## src/rtl/uart_pkg.sv

```systemverilog
// Shared UART definitions: frame state encoding and data width.
package uart_pkg;

    typedef enum logic [2:0] {
        IDLE   = 3'd0,
        START  = 3'd1,
        DATA   = 3'd2,
        PARITY = 3'd3,
        STOP   = 3'd4
    } uart_state_e;

    localparam int UART_DATA_BITS = 8;

endpackage

```

## src/rtl/uart_tx_ctrl_piso.sv

```systemverilog
// Tx_PISO: parallel-in/serial-out shift register, LSB first, zero-filling on shift.
module Tx_PISO
    import uart_pkg::*;
(
    input  logic                      clk,
    input  logic                      piso_reset,
    input  logic                      Load_data,
    input  logic                      shift,
    input  logic [UART_DATA_BITS-1:0] Data_in,
    output logic                      Data_out
);

    logic [UART_DATA_BITS-1:0] sreg_q;
    logic [UART_DATA_BITS-1:0] sreg_d;

    always_comb begin
        sreg_d = sreg_q;
        if (Load_data) begin
            sreg_d = Data_in;
        end else if (shift) begin
            sreg_d = {1'b0, sreg_q[UART_DATA_BITS-1:1]};
        end
    end

    always_ff @(posedge clk or negedge piso_reset) begin
        if (!piso_reset) begin
            sreg_q <= '0;
        end else begin
            sreg_q <= sreg_d;
        end
    end

    assign Data_out = sreg_q[0];

endmodule

```

## src/rtl/uart_tx_ctrl.sv

```systemverilog
// UART transmit controller: baud timing, frame FSM and strobes for Tx_PISO.
// Optional even-parity bit enabled by defining UART_TX_PARITY_EN.
module uart_tx_ctrl
    import uart_pkg::*;
#(
    parameter int CLKS_PER_BIT = 868
) (
    input  logic                      clk,
    input  logic                      tx_reset,
    input  logic                      tx_start,
    input  logic [UART_DATA_BITS-1:0] tx_data_in,
    output logic                      tx_out,
    output logic                      tx_busy,
    output logic                      tx_done
);

    localparam int CW = $clog2(CLKS_PER_BIT);
    localparam logic [CW-1:0] TC_VAL = CW'(CLKS_PER_BIT - 1);

    uart_state_e state_q, state_d;
    logic [CW-1:0] cnt_q, cnt_d;
    logic [2:0]    idx_q, idx_d;
    logic          busy_q, busy_d;
    logic          done_q, done_d;
    logic          tc;
    logic          load;
    logic          shift;
    logic          piso_out;
`ifdef UART_TX_PARITY_EN
    logic          parity_q, parity_d;
`endif

    Tx_PISO u_piso (
        .clk        (clk),
        .piso_reset (tx_reset),
        .Load_data  (load),
        .shift      (shift),
        .Data_in    (tx_data_in),
        .Data_out   (piso_out)
    );

    always_comb begin
        state_d = state_q;
        cnt_d   = cnt_q;
        idx_d   = idx_q;
        load    = 1'b0;
        shift   = 1'b0;
        tc      = (cnt_q == TC_VAL);
        if (state_q != IDLE) begin
            cnt_d = tc ? '0 : cnt_q + CW'(1);
        end
        case (state_q)
            IDLE: begin
                if (tx_start) begin
                    load    = 1'b1;
                    state_d = START;
                    cnt_d   = '0;
                end
            end
            START: begin
                if (tc) begin
                    state_d = DATA;
                    idx_d   = '0;
                end
            end
            DATA: begin
                if (tc) begin
                    shift = 1'b1;
                    idx_d = idx_q + 3'd1;
                    if (idx_q == 3'd7) begin
`ifdef UART_TX_PARITY_EN
                        state_d = PARITY;
`else
                        state_d = STOP;
`endif
                    end
                end
            end
`ifdef UART_TX_PARITY_EN
            PARITY: begin
                if (tc) begin
                    state_d = STOP;
                end
            end
`endif
            STOP: begin
                if (tc) begin
                    state_d = IDLE;
                end
            end
            default: state_d = IDLE;
        endcase
        // Outputs are registered, so decode them from the upcoming state/count.
        busy_d = (state_d != IDLE);
        done_d = (state_d == STOP) && (cnt_d == TC_VAL);
    end

`ifdef UART_TX_PARITY_EN
    assign parity_d = load ? ^tx_data_in : parity_q;
`endif

    always_ff @(posedge clk or negedge tx_reset) begin
        if (!tx_reset) begin
            state_q  <= IDLE;
            cnt_q    <= '0;
            idx_q    <= '0;
            busy_q   <= 1'b0;
            done_q   <= 1'b0;
`ifdef UART_TX_PARITY_EN
            parity_q <= 1'b0;
`endif
        end else begin
            state_q  <= state_d;
            cnt_q    <= cnt_d;
            idx_q    <= idx_d;
            busy_q   <= busy_d;
            done_q   <= done_d;
`ifdef UART_TX_PARITY_EN
            parity_q <= parity_d;
`endif
        end
    end

    always_comb begin
        case (state_q)
            IDLE:    tx_out = 1'b1;
            START:   tx_out = 1'b0;
            DATA:    tx_out = piso_out;
`ifdef UART_TX_PARITY_EN
            PARITY:  tx_out = parity_q;
`endif
            STOP:    tx_out = 1'b1;
            default: tx_out = 1'b1;
        endcase
    end

    assign tx_busy = busy_q;
    assign tx_done = done_q;

endmodule

```

## config.mk

```make
export PLATFORM = ihp-sg13g2
export DESIGN_NAME = uart_tx_ctrl
export DESIGN_NICKNAME = d
export VERILOG_FILES = /design/src/rtl/uart_pkg.sv /design/src/rtl/uart_tx_ctrl_piso.sv /design/src/rtl/uart_tx_ctrl.sv
export SDC_FILE = /design/constraint.sdc
export NUM_CORES = 1
export LEC_CHECK = 0
export ABC_AREA = 1
export CAP_MARGIN = 20
export CELL_PAD_IN_SITES_DETAIL_PLACEMENT = 1
export CELL_PAD_IN_SITES_GLOBAL_PLACEMENT = 2
export CORE_MARGIN = 30
export CORE_UTILIZATION = 42
export CTS_CLUSTER_SIZE = 8
export DETAILED_ROUTE_END_ITERATION = 7
export DONT_BUFFER_PORTS = 1
export PLACE_DENSITY_LB_ADDON = 0.1
export SLEW_MARGIN = 10
export SYNTH_ARGS = -nofsm -noshare
export SYNTH_HDL_FRONTEND = slang
export SYNTH_SLANG_ARGS = --single-unit
```

## constraint.sdc

```tcl
create_clock -name clk -period 2.1 [get_ports clk]
set_clock_uncertainty 0.1 [all_clocks]
set_input_delay 0.105 -clock clk [delete_from_list [all_inputs] [get_ports clk]]
set_output_delay 0.105 -clock clk [all_outputs]
set_load 0.1 [all_outputs]
```

## Word level (Yosys, flattened, before mapping)

Cells that the tools add are included.

| operators by class | value |
|---|---|
| reduce and logical (&&, ||, !) cells | 7 |
| $mul | 0 |
| order comparisons | 0 |
| shift-type cells | 0 |
| div/mod/pow operators | 0 |
| muxes and demuxes | 20 |
| bitwise gates (word level) | 0 |
| equality and inequality tests | 9 |
| add/sub/neg operators | 2 |

Operators by type and width:

| operator | count |
|---|---|
| $mux W10 | 4 |
| $mux W3 | 7 |
| $eq A10 B10 Y1 const B | 2 |
| $mux W8 | 2 |
| $pmux W3 S4 | 1 |
| $add A10 B1 Y10 const B | 1 |
| $eq A3 B3 Y1 const B | 3 |
| $pmux W3 S2 | 1 |
| $reduce_bool A3 Y1 | 2 |
| $mux W1 | 4 |
| $ne A2 B2 Y1 const B | 2 |
| $reduce_bool A2 Y1 | 2 |
| $add A3 B1 Y3 const B | 1 |
| $eq A3 B1 Y1 const B | 1 |
| $eq A3 B2 Y1 const B | 1 |
| $logic_not A3 Y1 | 1 |
| $reduce_and A3 Y1 | 1 |
| $pmux W1 S2 | 1 |
| $logic_and A1 B1 Y1 | 1 |

| storage, ports and cells | value |
|---|---|
| output and inout port bits | 3 |
| register bits after elaboration | 26 |
| ROM bits | 0 |
| latch bits | 0 |
| memories | 0 |
| memory bits (writable) | 0 |
| bits of input ports | 11 |
| word-level logic and storage cells | 44 |

## Depth between registers and ports, before layout

Gate-level depths: netlist of the first run.

| logic depth | value |
|---|---|
| depth in word-level cells | 7 |
| gate-level depth with buffers | 12 |
| depth with buffers taken out | 12 |

## By module

From an unflattened synthesis of the first run, not the netlist that was laid out.

| unflattened totals | value |
|---|---|
| cell total of the unflattened synthesis | 179 |
| area, all modules | 2529.2 sq um |

By module, submodules not included:

| module | instances | area an instance (sq um) | cells an instance | seq. area each (sq um) |
|---|---|---|---|---|
| uart_tx_ctrl | 1 | 1845.2 | 137 | 881.8 |
| Tx_PISO | 1 | 684.0 | 42 | 391.9 |

## Least setup slack after synthesis of the first run

No wires, ideal clock.

| path | value |
|---|---|
| path kind | register to output |
| from | reg state_q[2] |
| to | out tx_out |
| path buffers | 0 |
| cell stages (with the launch flop) | 5 |
| required time | 1.895 ns |
| path slack | 0.930 ns |
| data arrival time | 0.965 ns |
| path through | dfrbpq_1 > inv_2 > nand3_1 > inv_1 > a21oi_1 |

| between the ends | value |
|---|---|
| cells in the longest elaborated chain, start to end | 2 |
| elaborated cells on any way between the ends | 3 |
| classes of those cells | eq/ne (2); mux (1) |

RTL lines:

| element | line | source |
|---|---|---|
| start: declaration | uart_tx_ctrl.sv:20 | `uart_state_e state_q, state_d;` |
| start signal: assignment | uart_tx_ctrl.sv:113 | `state_q <= state_d;` |
| $eq A3 B2 Y1 / $eq A3 B1 Y1 (equally long branches) | uart_tx_ctrl.sv:125 | `case (state_q)` |
| $pmux W1 S2 * | uart_tx_ctrl.sv:125 |  |
| end: declaration | uart_tx_ctrl.sv:12 | `output logic tx_out,` |

Every way passes the cells marked *; elsewhere a longest branch is shown, timed or not.

## Worst setup path after layout of the first run

| path | value |
|---|---|
| from | reg state_q[0] |
| to | reg done_q (netlist: tx_done) |

| between the ends | value |
|---|---|
| cells in the longest elaborated chain, start to end | 6 |
| elaborated cells on any way between the ends | 17 |
| classes of those cells | eq/ne (5); mux (9); reduce/logical (3) |

RTL lines:

| element | line | source |
|---|---|---|
| $reduce_bool A3 Y1 | uart_tx_ctrl.sv:49 | `if (state_q != IDLE) begin` |
| $mux W10 | uart_tx_ctrl.sv:49 |  |
| $mux W10 | uart_tx_ctrl.sv:54 | `if (tx_start) begin` |
| $mux W10 | uart_tx_ctrl.sv:52 | `case (state_q)` |
| $eq A10 B10 Y1 | uart_tx_ctrl.sv:95 | `done_d = (state_d == STOP) && (cnt_d == TC_VAL);` |
| $logic_and A1 B1 Y1 * | uart_tx_ctrl.sv:95 |  |
| net done_d | uart_tx_ctrl.sv:24 | `logic done_q, done_d;` |
| end signal: assignment | uart_tx_ctrl.sv:117 | `done_q <= done_d;` |
| end: declaration | uart_tx_ctrl.sv:24 |  |

The timed path passes the listed nets; every way through them passes the cells marked *.
A chain may end at the register's enable or synchronous reset.

==> impl_metrics.tcl, run 1 <==
set metrics [dict create \
    core-area_mm2 0.00591 \
    final_util_pct 46.9 \
    dp_hpwl_um 3540 \
    hold_path_class "in2reg" \
    netlist_area_mm2 0.00259 \
    drive_gt1_share_pct 11.3 \
    critPathMaxStageDelay_ns 0.30 \
    setup_viol 0 \
    rr_endpoint "tx_done" \
    yosysUniqueCellTypes 21 \
    power_density_mw_per_mm2 489 \
    routedWlPerCell_um 22.6 \
    gr-total-overflow 0 \
    ff2ff_path_depth 9 \
    post-cts-setup-buffers 0 \
    cts_resized 0 \
    dr.first_iter.drc_count 44 \
    numCtsBuffers 5 \
    grt_usage_pct 3.42 \
    drv_fanout 0 \
    hold_violations 0 \
    synth_area_leaders "dfrbpq_1, nand2_1, inv_1" \
    via_per_inst 5.65 \
    setup-tns-final_ns 0 \
    cp_max_fo 8 \
    synth_top_cell_area_share_pct 49.2 \
    synth_seq_cells 26 \
    mostFrequentLayoutCells "nand2_1, inv_1, dfrbpq_1, nor2_1, a21oi_1" \
    grt_pass1_vias 1247 \
    num_tap_cells 0 \
    antenna_found_initial 0 \
    antennaDiodeCount 0 \
    postSynthAreaPerCell_um2 13.9 \
    status "complete, no violations" \
    grt_max_degree 27 \
    ctsHoldBuffers 4 \
    die_x_um 139 \
    cpMaxStageDelayCell "nand3_1" \
    synth_top_cell_by_area "dfrbpq_1" \
    firstDrtPassIters 4 \
    yosys_warnings 1 \
    rows 20 \
    clock_latency_ns 0.20 \
    whs_endpoint "u_piso.sreg_q[5]" \
    rsz0062_at_grt "no" \
    critPathArrivalTime_ns 1.46 \
    wl_metal4_um 82 \
    power_leakage_nw 185 \
    cp_cell_sequence "nor2_2, nand3_1, inv_1, nor2_1, a21oi_1, nand2_2, nor2_2, nand3_1, nor2b_1" \
    clock.fmax_mhz 675 \
    fill_cells 443 \
    hold_depth 4 \
    worstSetupStartpointType "register" \
    top_layer_used "Metal4" \
    cap_violations 0 \
    drt-metal2-wl_um 2560 \
    cts_sinks 26 \
    layout.cells.most_common "nand2_1" \
    endpoint_kind "register" \
    r2r-start "state_q[0]" \
    syn_inst 186 \
    reg2reg_slack_ns 0.62 \
    wl_um 4610 \
    fin_crit_ns 1.48 \
    cts_tree "done" \
    cts_root_buf "buf_4" \
    critPathKind "reg2reg" \
    required_ns 2.08 \
    h-tree-depth 2 \
    ir_drop_mv 2.31 \
    die_h_um 139 \
    min-delay-start "tx_data_in[5]" \
    num_vias 1153 \
    worstMarginPinSlew_ns 0.421 \
    syn2layout_area_growth_pct 7.00 \
    detail-route-antenna-nets 0 \
    synth_nets 197 \
    io_pins 14 \
    drc 0 \
    seq_area_frac_synth_pct 49.2 \
    slew-limit-headroom_pct 83.2 \
    min_period_over_period_pct 70.6 \
    grt_pass1_wl_um 7450 \
    port_buffers 0 \
    gp_congestion 0.475 \
    nNetsFinal 215 \
    cts_max_path_buffers 2 \
    clk_pin_slew_ns 0.05 \
    start_util_pct 43.8 \
    die_area_mm2 0.0192 \
    drv_slew 0 \
    metal3_length_um 1960 \
    totalPowerFinal_mw 1.36 \
    crit_start "state_q[0]" \
]
==> routing by layer <==
layer / up-vias / GRT usage (%)
Metal1: 642 / -
Metal2: 503 / 8.40
Metal3: 8 / 5.56
Metal4: 0 / 0
Metal5: - / 0
==> through the flow <==
step	instances	instance area (µm²)	setup WS, ns	hold WS (ns)
after global placement	188	2590	0.587	0.120
final	204	2770	0.618	0.0133
after floorplan	186	2590	0.930	0.102
after global routing	204	2770	0.436	0.00791
after CTS	199	2740	0.565	0.00207
after detailed placement	188	2590	0.578	0.122
==> report_power, final <==
group / internal [mW] / switching, mW
clock: 0.0910 / 0.109
sequential: 0.837 / 0.0579
combinational: 0.103 / 0.157
==> flip-flops by register name, indices dropped and copies added, names as in the netlist <==
register,cells
idx_q,3
state_q,3
tx_busy,1
u_piso.sreg_q,8
cnt_q,10
tx_done,1
==> synthesized netlist by cell type <==
cell,instances
nand3_1,10
nor2_2,6
inv_2,1
inv_1,30
nor3_1,2
nand4_1,3
nand2_1,35
a21oi_1,17
dfrbpq_1,26
buf_2,1
nor2_1,18
nor2b_1,4
buf_8,1
nor2b_2,1
buf_1,1
nand2_2,8
xnor2_1,1
xor2_1,1
nor3_2,2
o21ai_1,15
nand2b_1,3
==> logic make-up (layout without fill, tap and decap cells) <==
| logic type | Yosys count | after routing | synth area share (%) |
|---|---|---|---|
| simple gates | 92 | 92 | 30.4 |
| buf+inv | 34 | 52 | 8.12 |
| compound gates | 32 | 32 | 11.2 |
| flops | 26 | 26 | 49.2 |
| xor+xnor | 2 | 2 | 1.12 |
==> area by class of cell <==
| type | count | area [µm²] | area share (%) |
|---|---|---|---|
| timing repair buffer | 14 | 138 | 4.97 |
| clock inverter | 2 | 10.9 | 0.393 |
| sequential | 26 | 1270 | 45.9 |
| multi-input combinational | 126 | 1110 | 39.9 |
| inverter | 31 | 171 | 6.15 |
| clock buffer | 5 | 72.6 | 2.62 |
==> worst max-delay path: cells and delay by family, from the launching register on <==
kind	cells	cell delay [ns]
flops	1	0.21
compound gates	1	0.15
simple gates	7	0.71
buf+inv	1	0.18
==> how the worst max path moves through the flow <==
stage | cells past startpoint | to | slack (ns)
3_3_place_gp | 9 | tx_done | 0.59
4_1_cts | 9 | tx_done | 0.57
3_5_place_dp | 9 | tx_done | 0.58
6_report | 9 | tx_done | 0.62
2_1_floorplan | 4 | tx_out | 0.93
5_1_grt | 9 | tx_done | 0.44
Note: power is estimated with default switching activity, not from simulation.
==> inputs of run 2 (changes only) <==
--- a/config.mk
+++ b/config.mk
@@ -10,7 +10,7 @@
 export CELL_PAD_IN_SITES_DETAIL_PLACEMENT = 1
 export CELL_PAD_IN_SITES_GLOBAL_PLACEMENT = 2
 export CORE_MARGIN = 30
-export CORE_UTILIZATION = 42
+export CORE_UTILIZATION = 39
 export CTS_CLUSTER_SIZE = 8
 export DETAILED_ROUTE_END_ITERATION = 7
 export DONT_BUFFER_PORTS = 1
==> constraint.sdc (replaced) <==
create_clock -name clk -period 1.5 [get_ports clk]
set_clock_uncertainty 0.1 [all_clocks]
set_input_delay 0.075 -clock clk [delete_from_list [all_inputs] [get_ports clk]]
set_output_delay 0.075 -clock clk [all_outputs]
set_load 0.1 [all_outputs]
==> run 2 against run 1 <==
Against the previous run: design area increased by 4.1%; non-clock buffer count increased by 7; first-iteration DRC count decreased by 27%; global-route usage decreased by 0.061 points; die area increased by 4.3%; worst hold slack improved by 0.092 ns; sequential share of layout area decreased by 1.8 points; sequential cell count unchanged; routed wire length increased by 5.6%; cell count increased by 3.4%; core utilization decreased by 2.0 points; count of clock-buffer cells in the layout unchanged; largest cell class unchanged; largest power group unchanged.
==> impl_metrics.tcl, run 2 (same netlist as run 1, synthesis figures left out) <==
set metrics [dict create \
    drive_gt1_share_pct 11.8 \
    dp_hpwl_um 3550 \
    routedWlPerCell_um 23.1 \
    layout.cells.most_common "nand2_1" \
    wl_um 4870 \
    power_density_mw_per_mm2 665 \
    grt_pass1_wl_um 7650 \
    numCtsBuffers 5 \
    num_vias 1212 \
    grt_max_degree 27 \
    final_util_pct 44.8 \
    core-area_mm2 0.00644 \
    dr.first_iter.drc_count 32 \
    via_per_inst 5.74 \
    critPathKind "reg2reg" \
    setup-tns-final_ns 0 \
    gp_congestion 0.481 \
    min_period_over_period_pct 90.9 \
    die_x_um 142 \
    nNetsFinal 222 \
    port_buffers 0 \
    hold_path_class "in2reg" \
    r2r-start "cnt_q[0]" \
    gr-total-overflow 0 \
    cpMaxStageDelayCell "dfrbpq_1" \
    clock_latency_ns 0.20 \
    power_leakage_nw 214 \
    setup_viol 0 \
    critPathMaxStageDelay_ns 0.23 \
    worstSetupStartpointType "register" \
    endpoint_kind "register" \
    largest_reg_flops 10 \
    firstDrtPassIters 4 \
    h-tree-depth 2 \
    hold_violations 0 \
    drc 0 \
    reg_top3 "cnt_q (10), u_piso.sreg_q (8)" \
    drv_fanout 0 \
    worstMarginPinSlew_ns 0.427 \
    clock.fmax_mhz 733 \
    fill_cells 471 \
    cts_sinks 26 \
    rsz0062_at_grt "no" \
    clk_pin_slew_ns 0.05 \
    crit_start "cnt_q[0]" \
    syn2layout_area_growth_pct 11.4 \
    mostFrequentLayoutCells "nand2_1, inv_1, dfrbpq_1, nor2_1, a21oi_1" \
    status "complete, no violations" \
    num_tap_cells 0 \
    ff2ff_path_depth 9 \
    cp_max_fo 8 \
    crit_end "u_piso.sreg_q[5]" \
    detail-route-antenna-nets 0 \
    antenna_found_initial 0 \
    post-cts-setup-buffers 0 \
    cap_violations 0 \
    cts_root_buf "buf_4" \
    grt_pass1_vias 1291 \
    slew-limit-headroom_pct 83.0 \
    cts_max_path_buffers 2 \
    ir_drop_mv 7.38 \
    cp_cell_sequence "nand2_2, nor3_2, nand2_1, nor2_1, inv_1, nand2_2, buf_4, nand2_1, o21ai_1" \
    io_pins 14 \
    cts_tree "done" \
    die_h_um 142 \
    critPathArrivalTime_ns 1.34 \
    fin_crit_ns 1.36 \
    rows 21 \
    rr_endpoint "u_piso.sreg_q[5]" \
    drv_slew 0 \
    antennaDiodeCount 0 \
    required_ns 1.47 \
    die_area_mm2 0.0200 \
    top_register "cnt_q" \
    grt_usage_pct 3.35 \
    start_util_pct 40.2 \
    reg2reg_slack_ns 0.14 \
]
-- run 2: cell types whose count changed in the layout (fill, tap and decap cells not counted) --
cell | before | now
buf_2 | 0 | 1
buf_1 | 10 | 9
buf_4 | 5 | 6
dlygate4sd3_1 | 4 | 10
-- run 2: worst min-delay path by stage --
stage	startpoint	end	slack [ns]	cells after the start
after global placement	tx_data_in[7]	u_piso.sreg_q[7]	0.08	2
after global routing	tx_start	cnt_q[3]	0.13	3
final	tx_start	cnt_q[3]	0.11	3
after floorplan	tx_reset	cnt_q[0]	0.07	0
after CTS	tx_start	cnt_q[3]	0.11	3
after detailed placement	tx_reset	u_piso.sreg_q[5]	0.09	0
-- run 2: where the power goes --
group / switching (mW) / internal [mW]
Sequential: 0.0853 / 1.17
Clock: 0.160 / 0.128
Combinational: 0.220 / 0.154
-- run 2: what timing repair did --
item,CTS,global route
hold endpoints to repair,38,0
gates resized for setup,0,2
hold buffers,10,0
endpoints found under the setup margin,0,5
-- run 2: metrics by stage --
step	hold slack [ns]	total power, mW	cells	area, µm²	setup slack (ns)
after floorplan	0.0720	1.53	186	2590	0.360
after global placement	0.0848	1.60	190	2600	0.153
after detailed placement	0.0862	1.62	190	2600	0.0723
after CTS	0.111	1.93	207	2850	0.0372
after global routing	0.135	2.01	211	2890	0.0105
final	0.105	1.92	211	2890	0.137
-- run 2: critical path: cells and delay by family (launching register included) --
kind / cells / cell delay (ns)
compound gates: 1 / 0.04
flops: 1 / 0.23
buf+inv: 2 / 0.23
simple gates: 6 / 0.64
-- run 2: routing by layer --
layer	part of all wire [%]	track usage (%)	vias to the layer above	wire [µm]
Metal5	0	0	-	0
Metal4	0.21	0	0	10
Metal3	45	5.59	4	2170
Metal2	55	8.10	553	2690
Metal1	-	-	655	-
-- run 2: final cells by class --
cell class / count / area [µm²] / area share (%)
flip-flops and latches: 26 / 1270 / 44.1
multi-input cells: 126 / 1110 / 38.3
repair buffers: 21 / 252 / 8.74
inverters: 31 / 171 / 5.91
clock buffers: 5 / 72.6 / 2.51
clock inverters: 2 / 10.9 / 0.377
